--- src/rtl/pc_unit_stall_if.sv ---
// Fetch-PC control/observe bundle between the
// hazard/branch logic and the PC unit.
interface pc_unit_stall_if #(
  parameter int WIDTH = 32
);
  logic             stall;
  logic [2:0]       pc_src;
  logic             branch_taken;
  logic [WIDTH-1:0] branch_target;
  logic [25:0]      jump_target;
  logic [WIDTH-1:0] jr_target;
  logic [WIDTH-1:0] pc;
  logic [WIDTH-1:0] pc_plus;
  logic             redirect_pend;

  modport master (
    output stall, pc_src, branch_taken,
    output branch_target, jump_target, jr_target,
    input  pc, pc_plus, redirect_pend
  );

  modport slave (
    input  stall, pc_src, branch_taken,
    input  branch_target, jump_target, jr_target,
    output pc, pc_plus, redirect_pend
  );
endinterface

--- src/rtl/pc_unit_stall.sv ---
// IF-stage program counter with stall, buffered
// redirect and kernel-bit protection.
module pc_unit_stall #(
  parameter int               WIDTH     = 32,
  parameter logic [WIDTH-1:0] RESET_VEC = 32'h80000000,
  parameter logic [WIDTH-1:0] ILLOP_VEC = 32'h80000004,
  parameter logic [WIDTH-1:0] XADR_VEC  = 32'h80000008,
  parameter int               STEP      = 4
) (
  input logic            clk,
  input logic            reset,
  pc_unit_stall_if.slave bus
);
  localparam int KB = WIDTH - 1;
  localparam logic [KB-1:0] STEP_L = KB'(STEP);

  logic [WIDTH-1:0] pc_q;
  logic [WIDTH-1:0] buf_q;
  logic             pend_q;
  logic [WIDTH-1:0] seq;
  logic [WIDTH-1:0] cand;
  logic             k;
  logic             redir;
  logic             exc;

  assign k   = pc_q[KB];
  assign seq = {k, pc_q[KB-1:0] + STEP_L};

  assign bus.pc            = pc_q;
  assign bus.pc_plus       = seq;
  assign bus.redirect_pend = pend_q;

  assign exc   = bus.pc_src[2];
  assign redir = (bus.pc_src == 3'b010)
               | (bus.pc_src == 3'b011)
               | ((bus.pc_src == 3'b001)
                  & bus.branch_taken);

  // Candidate next PC; user code may never set K
  always_comb begin
    cand = seq;
    case (bus.pc_src)
      3'b000: cand = seq;
      3'b001: cand = bus.branch_taken
                   ? {k, bus.branch_target[KB-1:0]}
                   : seq;
      3'b010: cand = {k, {(WIDTH-27){1'b0}},
                      bus.jump_target};
      3'b011: cand = {bus.jr_target[KB] & k,
                      bus.jr_target[KB-1:0]};
      3'b100: cand = ILLOP_VEC;
      default: cand = XADR_VEC;
    endcase
  end

  // PC / redirect buffer update, exception first
  always_ff @(posedge clk or negedge reset) begin
    if (!reset) begin
      pc_q   <= RESET_VEC;
      pend_q <= 1'b0;
      buf_q  <= '0;
    end else if (exc) begin
      pc_q   <= cand;
      pend_q <= 1'b0;
    end else if (bus.stall) begin
      if (redir) begin
        buf_q  <= cand;
        pend_q <= 1'b1;
      end
    end else if (redir) begin
      pc_q   <= cand;
      pend_q <= 1'b0;
    end else if (pend_q) begin
      pc_q   <= buf_q;
      pend_q <= 1'b0;
    end else begin
      pc_q <= seq;
    end
  end
endmodule

--- src/flat_wrapper.sv ---
// flat-port wrapper written by rule: the top's interface ports become plain ports
module pc_unit_stall_flat 
#(
  parameter int               WIDTH     = 32,
  parameter logic [WIDTH-1:0] RESET_VEC = 32'h80000000,
  parameter logic [WIDTH-1:0] ILLOP_VEC = 32'h80000004,
  parameter logic [WIDTH-1:0] XADR_VEC  = 32'h80000008,
  parameter int               STEP      = 4
)
  (clk, reset, bus_stall, bus_pc_src, bus_branch_taken, bus_branch_target, bus_jump_target, bus_jr_target, bus_pc, bus_pc_plus, bus_redirect_pend);
  pc_unit_stall_if #(.WIDTH(WIDTH)) bus_i ();
  input logic clk;
  input logic reset;
  input wire logic [$bits(bus_i.stall)-1:0] bus_stall;
  input wire logic [$bits(bus_i.pc_src)-1:0] bus_pc_src;
  input wire logic [$bits(bus_i.branch_taken)-1:0] bus_branch_taken;
  input wire logic [$bits(bus_i.branch_target)-1:0] bus_branch_target;
  input wire logic [$bits(bus_i.jump_target)-1:0] bus_jump_target;
  input wire logic [$bits(bus_i.jr_target)-1:0] bus_jr_target;
  output wire logic [$bits(bus_i.pc)-1:0] bus_pc;
  output wire logic [$bits(bus_i.pc_plus)-1:0] bus_pc_plus;
  output wire logic [$bits(bus_i.redirect_pend)-1:0] bus_redirect_pend;
  assign bus_i.stall = bus_stall;
  assign bus_i.pc_src = bus_pc_src;
  assign bus_i.branch_taken = bus_branch_taken;
  assign bus_i.branch_target = bus_branch_target;
  assign bus_i.jump_target = bus_jump_target;
  assign bus_i.jr_target = bus_jr_target;
  assign bus_pc = bus_i.pc;
  assign bus_pc_plus = bus_i.pc_plus;
  assign bus_redirect_pend = bus_i.redirect_pend;
  pc_unit_stall #(.WIDTH(WIDTH), .RESET_VEC(RESET_VEC), .ILLOP_VEC(ILLOP_VEC), .XADR_VEC(XADR_VEC), .STEP(STEP)) u_core (.clk(clk), .reset(reset), .bus(bus_i));
endmodule
--- config.mk ---
export PLATFORM = asap7
export DESIGN_NAME = pc_unit_stall_flat
export DESIGN_NICKNAME = d
export VERILOG_FILES = /design/src/rtl/pc_unit_stall_if.sv /design/src/rtl/pc_unit_stall.sv /design/src/flat_wrapper.sv
export SDC_FILE = /design/constraint.sdc
export NUM_CORES = 1
export LEC_CHECK = 0
export BUFFER_PORTS_ARGS = -buffer_cell BUFx3_ASAP7_75t_R
export CAP_MARGIN = 20
export CELL_PAD_IN_SITES_DETAIL_PLACEMENT = 0
export CELL_PAD_IN_SITES_GLOBAL_PLACEMENT = 1
export CORE_ASPECT_RATIO = 0.6
export CORE_MARGIN = 1
export CORE_UTILIZATION = 30
export CORNER = TC
export DETAILED_ROUTE_END_ITERATION = 6
export PLACE_DENSITY = 0.73
export SYNTH_ARGS = -nofsm -noshare
export SYNTH_HDL_FRONTEND = slang
export SYNTH_SLANG_ARGS = --single-unit
--- constraint.sdc ---
# times in ps, capacitances in fF
create_clock -name clk -period 700 [get_ports clk]
set_input_delay 140 -clock clk [delete_from_list [all_inputs] [get_ports clk]]
set_output_delay 140 -clock clk [all_outputs]
set_load 0.5 [all_outputs]
==> metrics.txt, run 1 <==
Post-DP HPWL 1.50 mm; CTS H-tree depth 3; Syn Inst Count 477; vias per inst 7.58; worst-margin pin slew 243 ps; fillcell total 1085; top_reg_cell synth DFFASRHQNx1; status complete, no violations; final cell count without fillers 770; Post-DP Area 82.2 µm²; Post-Syn Area 65.8 µm²; post-synth cell types 38; worst-path maximum fanout 14; pin count of the biggest net entering global routing 66; Crit path buffers/inverters 1; endpoints failing setup 0; max-cap viol count 0; wire length on M3 838 µm; crit end category output pin; Async S/R FF share, synth 100%; Worst slew margin 24.2%; WHS 63.2 ps; Top delay family on crit path simple AND/OR/NAND/NOR gates; FF+latch count, synth 65; Starting Density 30.4%; Switching Share 34.3%; Final Max Slew Viols 0; global-route wire length before repair 2.96 mm; CTS max path bufs 2; Synth area leaders DFFASRHQNx1 37%, OA21x2 7.6%, AO222x2 6.4%; CTS buffer count 9; RSZ-0062 raised after global routing false; M4 wire length 231 µm; CTS clk-pin slew, worst paths 25 ps; # DRC 0; Hold Path Class reg2reg; commonest non-fill, non-tap cell in the layout BUFx3; DR WL/cell 2.61 µm; fin worst setup slack 166 ps; TritonCTS clock tree built; most frequent cells in the layout 162 x BUFx3, 65 x DFFASRHQNx1, 65 x TIEHIx1; Core Box Area 216 µm²; number of global-route vias before repair 5336; slack of the worst reg-to-reg path 325 ps; gr usage total 8.39%; Pre-antenna DRT Iters 4; Die ar. 284 µm²; Net Switching 0.000108 W; post_cts resized 0; share of cells above drive strength 1 47.5%; leading area contributor after synthesis DFFASRHQNx1; Comb power frac 34.8%; FP Rows 42; IO Pins 162; Clk pwr share 25.9%; vias 5834; grt total ovfl 0; crit path kind reg2out; Hold Fails Final Rpt 0; routed length on M2 845 µm; Fin Setup TNS 0 ps; dpl ws 142 ps; Worst Skew 4.80 ps; final period utilization 76.3%; Pleak 65.0 nW; area grow syn2layout 27.6%; CP max stage cell DFFASRHQNx1; Root Buffer BUFx4; # Post-CTS Setup Buffers 0; Pwr Density 3770 nW/µm²; dpl cells 754; crit-path max cell delay 93 ps; antenna cells 0; Crit path required time 560 ps; startpoint types flop; maximum vdd drop 993 µV; reg2reg start u_core.bus.pc[2]$_DFFE_PN0P_; area share of the largest cell type after synthesis 37.4%; R2R Path End u_core.bus.pc[21]$_DFFE_PN0P_; hold path start u_core.buf_q[1]$_DFFE_PN0P_; reg2reg path depth 6; fin crit period 534 ps; DRT iter0 DRCs 137; I/O Buffers 160; design area 83.9 µm²; Worst-Skew Late Latency 65 ps; Final #Nets 778; CP endpoint bus_pc_plus[22]; count of hold buffers inserted by post-cts repair 0; WL final 2.01 mm; crit path cell chain OR5x1 > OR3x2 > OR3x1 > OA21x2 > NOR2x1 > BUFx3; register share of total power 39.2%; Highest Signal Layer M5; Critical Path AT 394 ps; Die Y 13.5 µm; Seq/Total Area, Yosys 37.4%; CTS Sinks 65; Max Clk Rate 1870 MHz; CP Depth 6; syn_area_per_cell 0.138 µm²; Ys Warns 1; Die X 21.1 µm; Worst Setup SP u_core.bus.pc[2]$_DFFE_PN0P_; routability congestion estimate 0.564; internal power 0.000208 W; Final ANT Viol Nets 0
## worst min path at each step
| stage | end | slack, ps | cells after the start |
|---|---|---|---|
| after floorplan | u_core.buf_q[1]$_DFFE_PN0P_ | 60 | 1 |
| after global placement | u_core.buf_q[1]$_DFFE_PN0P_ | 61 | 1 |
| after detailed placement | u_core.buf_q[1]$_DFFE_PN0P_ | 64 | 1 |
| after CTS | u_core.buf_q[1]$_DFFE_PN0P_ | 63 | 1 |
| after global routing | u_core.buf_q[1]$_DFFE_PN0P_ | 64 | 1 |
| final | u_core.buf_q[1]$_DFFE_PN0P_ | 63 | 1 |
## synth_stat cells, drive strengths merged, types with 15 or more instances
library cell / count
NOR2: 15
AO21: 18
XNOR2: 15
INV: 61
AO221: 15
AO222: 24
NAND2: 37
OR3: 26
OR2: 20
DFFASRHQN: 65
OA21: 49
BUF: 34
## sequential cells by signal (all words and copies together), names as in the netlist
name / count
u_core.bus.redirect_pend: 1
u_core.bus.pc: 32
u_core.buf_q: 32
## power by group through the flow
stage          Sequential [W]  Clock [W]  Combinational [W]
2_1_floorplan        0.000123          0          0.0000743
3_3_place_gp         0.000126          0           0.000109
3_5_place_dp         0.000127          0           0.000110
4_1_cts              0.000124  0.0000831           0.000111
5_1_grt              0.000125  0.0000867           0.000116
6_report             0.000124  0.0000821           0.000110
## layer usage
| metal | vias up | global-route usage (%) |
|---|---|---|
| M7 | - | 0 |
| M6 | 0 | 0 |
| M5 | 0 | 2.52 |
| M4 | 103 | 3.64 |
| M3 | 458 | 14.4 |
| M2 | 3202 | 20.7 |
| M1 | 2071 | - |
## stage by stage
stage          power, W  util, %
2_1_floorplan  0.000197        -
3_3_place_gp   0.000236     38.0
3_5_place_dp   0.000237     38.0
4_1_cts        0.000318     38.8
5_1_grt        0.000328     38.8
6_report       0.000317     38.8
## cells by family (layout without fill, tap and decap cells)
family | Yosys count | after routing | share of synthesized area [%]
compound gates | 155 | 155 | 29.5
simple gates | 145 | 145 | 20.3
xor+xnor | 16 | 16 | 3.90
buf+inv | 95 | 240 | 8.86
flops | 65 | 65 | 37.4
other cells | 1 | 65 | 0.0665
## area by class of cell
class                           count  area [µm²]  area share [%]
Multi-Input combinational cell    316        35.3            42.0
Sequential cell                    65        24.6            29.4
Timing Repair Buffer              163        14.3            17.1
Tie cell                           65        2.84            3.39
Inverter                           61        2.67            3.18
Tap cell                           84        2.45            2.92
Clock buffer                       10        1.12            1.34
Clock inverter                      6       0.612           0.730
No activity file was read; power rests on OpenSTA's default activity.
==> run 2, diff against run 1 <==
--- a/config.mk
+++ b/config.mk
@@ -14,7 +14,7 @@
 export CORE_UTILIZATION = 30
 export CORNER = TC
 export DETAILED_ROUTE_END_ITERATION = 6
-export PLACE_DENSITY = 0.73
+export PLACE_DENSITY = 0.75
 export SYNTH_ARGS = -nofsm -noshare
 export SYNTH_HDL_FRONTEND = slang
 export SYNTH_SLANG_ARGS = --single-unit
==> constraint.sdc (replaced) <==
# times in ps, capacitances in fF
create_clock -name clk -period 430 [get_ports clk]
set_input_delay 86 -clock clk [delete_from_list [all_inputs] [get_ports clk]]
set_output_delay 86 -clock clk [all_outputs]
set_load 0.5 [all_outputs]
==> run 2 against run 1 <==
Register-to-register slack got worse by 230 ps. Sequential cell count unchanged. Highest routed layer unchanged. Sequential power increased by 58%.
==> metrics.txt, run 2 (synthesized netlist as in run 1, its figures left out) <==
Design Power 0.000529 W (+67%); max-cap viol count 0 (unchanged); DRT iter0 DRCs 200 (+46%); design area 87.7 µm² (+4.5%); Pleak 71.6 nW (+10%); Worst Setup SP u_core.bus.pc[7]$_DFFE_PN0P_; DR WL/cell 2.52 µm (-3.6%); antenna cells 0 (unchanged); CTS max path bufs 2 (unchanged); Worst slew margin 35.2% (+11 points); Final ANT Viol Nets 0 (unchanged); Post-DP HPWL 1.55 mm (+3.7%); number of global-route vias before repair 5559 (+4.2%); crit end category output pin; R2R Path End u_core.bus.pc[19]$_DFFE_PN0P_; pin count of the biggest net entering global routing 54 (-18%); startpoint types flop; IO Pins 162 (unchanged); Critical Path AT 342 ps (-53 ps); Final #Nets 819 (+5.3%); Root Buffer BUFx4; # DRC 0 (unchanged); Hold Path Class in2async; status complete, no violations; Switching Share 32.9% (-1.3 points); I/O Buffers 160 (unchanged); slack of the worst reg-to-reg path 93 ps (-233 ps); Pwr Density 6030 nW/µm² (+60%); Worst-Skew Late Latency 64 ps (about the same); Starting Density 30.4% (unchanged); Final Max Slew Viols 0 (unchanged); worst-path maximum fanout 6 (-8); WL final 2.04 mm (+1.5%); Pre-antenna DRT Iters 4 (unchanged); area grow syn2layout 33.3%; most frequent cells in the layout 201 x BUFx3, 65 x DFFASRHQNx1, 65 x TIEHIx1; endpoints failing setup 0 (unchanged); Die Y 13.5 µm (unchanged); internal power 0.000355 W (+70%); TritonCTS clock tree built; final cell count without fillers 811 (+5.3%); FP Rows 42 (unchanged); fin crit period 428 ps; vias 6145 (+5.3%); share of cells above drive strength 1 50.6% (+3.1 points); Clk pwr share 25.5% (-0.4 points); Core Box Area 216 µm² (unchanged); crit path kind reg2out; routed length on M2 812 µm (-3.9%); vias per inst 7.58 (about the same); routability congestion estimate 0.568 (+0.64%); Net Switching 0.000174 W (+60%); CTS Sinks 65 (unchanged); wire length on M3 857 µm (+2.3%); Die X 21.1 µm (unchanged); gr usage total 8.54% (+0.15 points); CTS clk-pin slew, worst paths 26 ps (about the same); Crit path required time 344 ps (-216 ps); final period utilization 99.5%; worst-margin pin slew 207 ps (-35.2 ps); Max Clk Rate 2340 MHz; dpl cells 771 (+2.3%); M4 wire length 272 µm (+18%); Hold Fails Final Rpt 0 (unchanged); grt total ovfl 0 (unchanged); Core Util, Final 40.6% (+1.7 points); CTS H-tree depth 3 (unchanged); RSZ-0062 raised after global routing true; maximum vdd drop 2050 µV (+110%); Die ar. 284 µm² (unchanged); register share of total power 37.1% (-2.1 points); Post-DP Area 83.7 µm² (+1.9%); global-route wire length before repair 3.03 mm (+2.4%); reg2reg path depth 8 (+2); commonest non-fill, non-tap cell in the layout BUFx3; Worst Skew 5.14 ps (+0.338 ps); Comb power frac 37.5% (+2.7 points); reg2reg start u_core.bus.pc[7]$_DFFE_PN0P_; CP endpoint bus_pc_plus[19]; CTS buffer count 9 (unchanged)
run 2: through the flow:
step | setup slack (ps) | hold slack, ps | setup TNS (ps)
2_1_floorplan | 84.4 | 59.3 | 0
3_5_place_dp | 47.9 | 64.0 | 0
4_1_cts | -0.507 | 46.6 | -0.507
6_report | 2.26 | 34.0 | 0
5_1_grt | -9.06 | 33.3 | -80.4
3_3_place_gp | 48.4 | 61.1 | 0
run 2: layout make-up:
class / instances / area [µm²]
Fill cell: 1095 / 128
Clock buffer: 11 / 1.33
Clock inverter: 5 / 0.437
Timing Repair Buffer: 204 / 18.0
Tap cell: 84 / 2.45
Sequential cell: 65 / 24.6
Inverter: 61 / 2.67
Tie cell: 65 / 2.84
Multi-Input combinational cell: 316 / 35.3
run 2: worst min-delay path by stage:
stage                                      from                             to  slack, ps  cells after the start
floorplan                                 reset  u_core.bus.pc[31]$_DFFE_PN1P_         59                      0
global placement    u_core.buf_q[1]$_DFFE_PN0P_    u_core.buf_q[1]$_DFFE_PN0P_         61                      1
detailed placement  u_core.buf_q[1]$_DFFE_PN0P_    u_core.buf_q[1]$_DFFE_PN0P_         64                      1
CTS                                       reset   u_core.buf_q[23]$_DFFE_PN0P_         47                      1
global route                              reset  u_core.bus.pc[16]$_DFFE_PN0P_         33                      1
finish                                    reset   u_core.buf_q[23]$_DFFE_PN0P_         34                      1
run 2: metal layers:
layer	vias up	track usage, %	part of all wire, %
M1	2153	-	-
M2	3370	20.9	40
M3	517	14.8	42
M4	105	3.57	13
M5	0	2.68	4.9
M6	0	0	0
M7	-	0	0
run 2: worst max-delay path, cell delays in order (launching register included):
cell	delay, ps
DFFASRHQNx1	70
OR3x2	48
OR3x2	49
BUFx6f	25
OR3x1	30
XNOR2x2	34
BUFx3	18
run 2: timing repair:
action	4_1_cts	5_1_grt
hold buffers	0	0
gates resized for setup	1	0
pin swaps	5	9
setup buffers	17	7
gates cloned	0	0
endpoints found under the setup margin	14	15
run 2: power groups by stage:
stage          registers [W]  clock network [W]  logic [W]
6_report            0.000196           0.000135   0.000198
5_1_grt             0.000197           0.000143   0.000208
4_1_cts             0.000196           0.000135   0.000196
3_5_place_dp        0.000202                  0   0.000188
3_3_place_gp        0.000202                  0   0.000187
2_1_floorplan       0.000200                  0   0.000121
==> run 3, diff against run 2 <==
--- a/config.mk
+++ b/config.mk
@@ -14,7 +14,7 @@
 export CORE_UTILIZATION = 30
 export CORNER = TC
 export DETAILED_ROUTE_END_ITERATION = 6
-export PLACE_DENSITY = 0.75
+export PLACE_DENSITY = 0.73
 export SYNTH_ARGS = -nofsm -noshare
 export SYNTH_HDL_FRONTEND = slang
 export SYNTH_SLANG_ARGS = --single-unit
==> constraint.sdc (replaced) <==
# times in ps, capacitances in fF
create_clock -name clk -period 400 [get_ports clk]
set_input_delay 80 -clock clk [delete_from_list [all_inputs] [get_ports clk]]
set_output_delay 80 -clock clk [all_outputs]
set_load 0.5 [all_outputs]
==> run 3 against run 2 <==
Count of clock-buffer cells in the layout did not move. Via count is 2.0% lower. Sequential power up 7%. Largest cell class unchanged. Clock power is 6% higher. Global-route usage rose by 0.15 points. Wire length is 0.44% higher. The run now ends with setup timing unresolved. Largest power group unchanged. Final cell count rose by 0.86%. Clock skew decreased by 0.34 ps. Non-clock buffer count is 7 higher. Sequential cell count is the same.
==> metrics.txt, run 3 (synthesized netlist as in run 1, its figures left out) <==
status complete, but fails checks; failing checks setup timing; design area 88.6 µm² (+1.1%); Pleak 72.8 nW (+1.6%); DRT iter0 DRCs 137 (-32%); crit end category output pin; crit path kind reg2out; register share of total power 37.0% (about the same); IO Pins 162 (unchanged); antenna cells 0 (unchanged); Clk pwr share 25.2% (-0.3 points); Comb power frac 37.9% (+0.4 points); routed length on M2 837 µm (+3.1%); maximum vdd drop 1820 µV (-11%); dpl ws 22.9 ps (-25.0 ps); Worst-Skew Late Latency 64 ps (about the same); CTS buffer count 9 (unchanged); Net Switching 0.000189 W (+8.3%); WL final 2.05 mm (+0.44%); Hold Path Class in2async; Final ANT Viol Nets 0 (unchanged); vias per inst 7.36 (-2.8%); vias 6022 (-2.0%); global-route wire length before repair 3.10 mm (+2.4%); I/O Buffers 160 (unchanged); wire length on M3 878 µm (+2.5%); final period utilization 106%; DR WL/cell 2.51 µm (-0.42%); Pwr Density 6400 nW/µm² (+6.2%); slack of the worst reg-to-reg path 69 ps (-23 ps); routability congestion estimate 0.564 (-0.69%); max-cap viol count 0 (unchanged); internal power 0.000379 W (+6.8%); # DRC 0 (unchanged); Design Power 0.000568 W (+7.3%); FP Rows 42 (unchanged); Post-DP Area 84.4 µm² (+0.77%); fin crit period 424 ps; startpoint types flop; Die ar. 284 µm² (unchanged); Post-DP HPWL 1.59 mm (+2.2%); Die X 21.1 µm (unchanged); Die Y 13.5 µm (unchanged); reg2reg start u_core.bus.pc[2]$_DFFE_PN0P_; Pre-antenna DRT Iters 4 (unchanged); Final Max Slew Viols 0 (unchanged); commonest non-fill, non-tap cell in the layout BUFx3; worst-margin pin slew 120 ps (-87.6 ps); Core Box Area 216 µm² (unchanged); dpl cells 779 (+1.0%); Crit path required time 320 ps (-24 ps); CTS Sinks 65 (unchanged); RSZ-0062 raised after global routing true; grt total ovfl 0 (unchanged); Switching Share 33.2% (+0.30 points); fin worst setup slack -24.0 ps (-26.3 ps); TritonCTS clock tree built; Worst slew margin 62.6% (+27 points); Hold Fails Final Rpt 0 (unchanged); area grow syn2layout 34.7%; CTS clk-pin slew, worst paths 25 ps (about the same); Worst Skew 4.80 ps (-0.341 ps); reg2reg path depth 8 (unchanged); Final #Nets 826 (+0.85%); Critical Path AT 344 ps (+2 ps); most frequent cells in the layout 208 x BUFx3, 65 x DFFASRHQNx1, 65 x TIEHIx1; gr usage total 8.69% (+0.15 points); CTS H-tree depth 3 (unchanged); Root Buffer BUFx4; endpoints failing setup 16 (+16); M4 wire length 247 µm (-9.2%); worst-path maximum fanout 7 (+1); Max Clk Rate 2360 MHz; Starting Density 30.4% (unchanged); R2R Path End u_core.bus.pc[15]$_DFFE_PN0P_; pin count of the biggest net entering global routing 35 (-35%); CTS max path bufs 2 (unchanged); share of cells above drive strength 1 51.6% (+1.0 points); final cell count without fillers 818 (+0.86%); number of global-route vias before repair 5693 (+2.4%); count of hold buffers inserted by post-cts repair 0 (unchanged)
## run 3: layout make-up
cell class                      count  area, µm²
Fill cell                        1082        128
Multi-Input combinational cell    316       35.7
Sequential cell                    65       24.6
Timing Repair Buffer              211       18.6
Tie cell                           65       2.84
Inverter                           61       2.67
Tap cell                           84       2.45
Clock buffer                       11       1.27
Clock inverter                      5      0.467
## run 3: worst max-delay path by stage
stage,from,end,slack [ps],cells past startpoint
after floorplan,u_core.bus.pc[8]$_DFFE_PN0P_,bus_pc_plus[24],60,5
after global placement,u_core.bus.pc[9]$_DFFE_PN0P_,bus_pc_plus[22],26,6
after detailed placement,u_core.bus.pc[9]$_DFFE_PN0P_,bus_pc_plus[22],23,6
after CTS,u_core.bus.pc[2]$_DFFE_PN0P_,bus_pc_plus[30],-22,6
after global routing,u_core.bus.pc[2]$_DFFE_PN0P_,bus_pc_plus[19],-34,6
final,u_core.bus.pc[2]$_DFFE_PN0P_,bus_pc_plus[29],-24,6
## run 3: critical path: stages, from the launching register on
cell	delay, ps
DFFASRHQNx1	63
OR5x1	59
OR3x2	46
BUFx6f	26
OR4x1	39
AOI21x1	21
BUFx3	23
## run 3: power groups by stage
| stage | clock, W | sequential [W] | combinational, W |
|---|---|---|---|
| after floorplan | 0 | 0.000215 | 0.000130 |
| after global placement | 0 | 0.000216 | 0.000204 |
| after detailed placement | 0 | 0.000217 | 0.000205 |
| after CTS | 0.000144 | 0.000210 | 0.000214 |
| after global routing | 0.000151 | 0.000212 | 0.000226 |
| final | 0.000143 | 0.000210 | 0.000215 |
## run 3: stage by stage
stage / hold WS (ps) / util (%) / TNS (ps)
after floorplan: 53.3 / - / 0
after global placement: 61.4 / 39.0 / 0
after detailed placement: 63.1 / 39.0 / 0
after CTS: 27.2 / 40.6 / -220
after global routing: 24.2 / 41.0 / -420
final: 25.8 / 41.0 / -218
## run 3: repair_timing
action	in CTS	in global routing
setup buffers	17	8
resized for setup	5	2
pin swaps	10	7
endpoints found under the setup margin	19	19
## run 3: metal layers
layer | GRT usage (%) | part of all wire [%] | up-vias
M2 | 21.1 | 41 | 3298
M7 | 0 | 0 | -
M3 | 15.6 | 43 | 463
M5 | 2.23 | 4.2 | 0
M4 | 3.68 | 12 | 95
M1 | - | - | 2166
M6 | 0 | 0 | 0
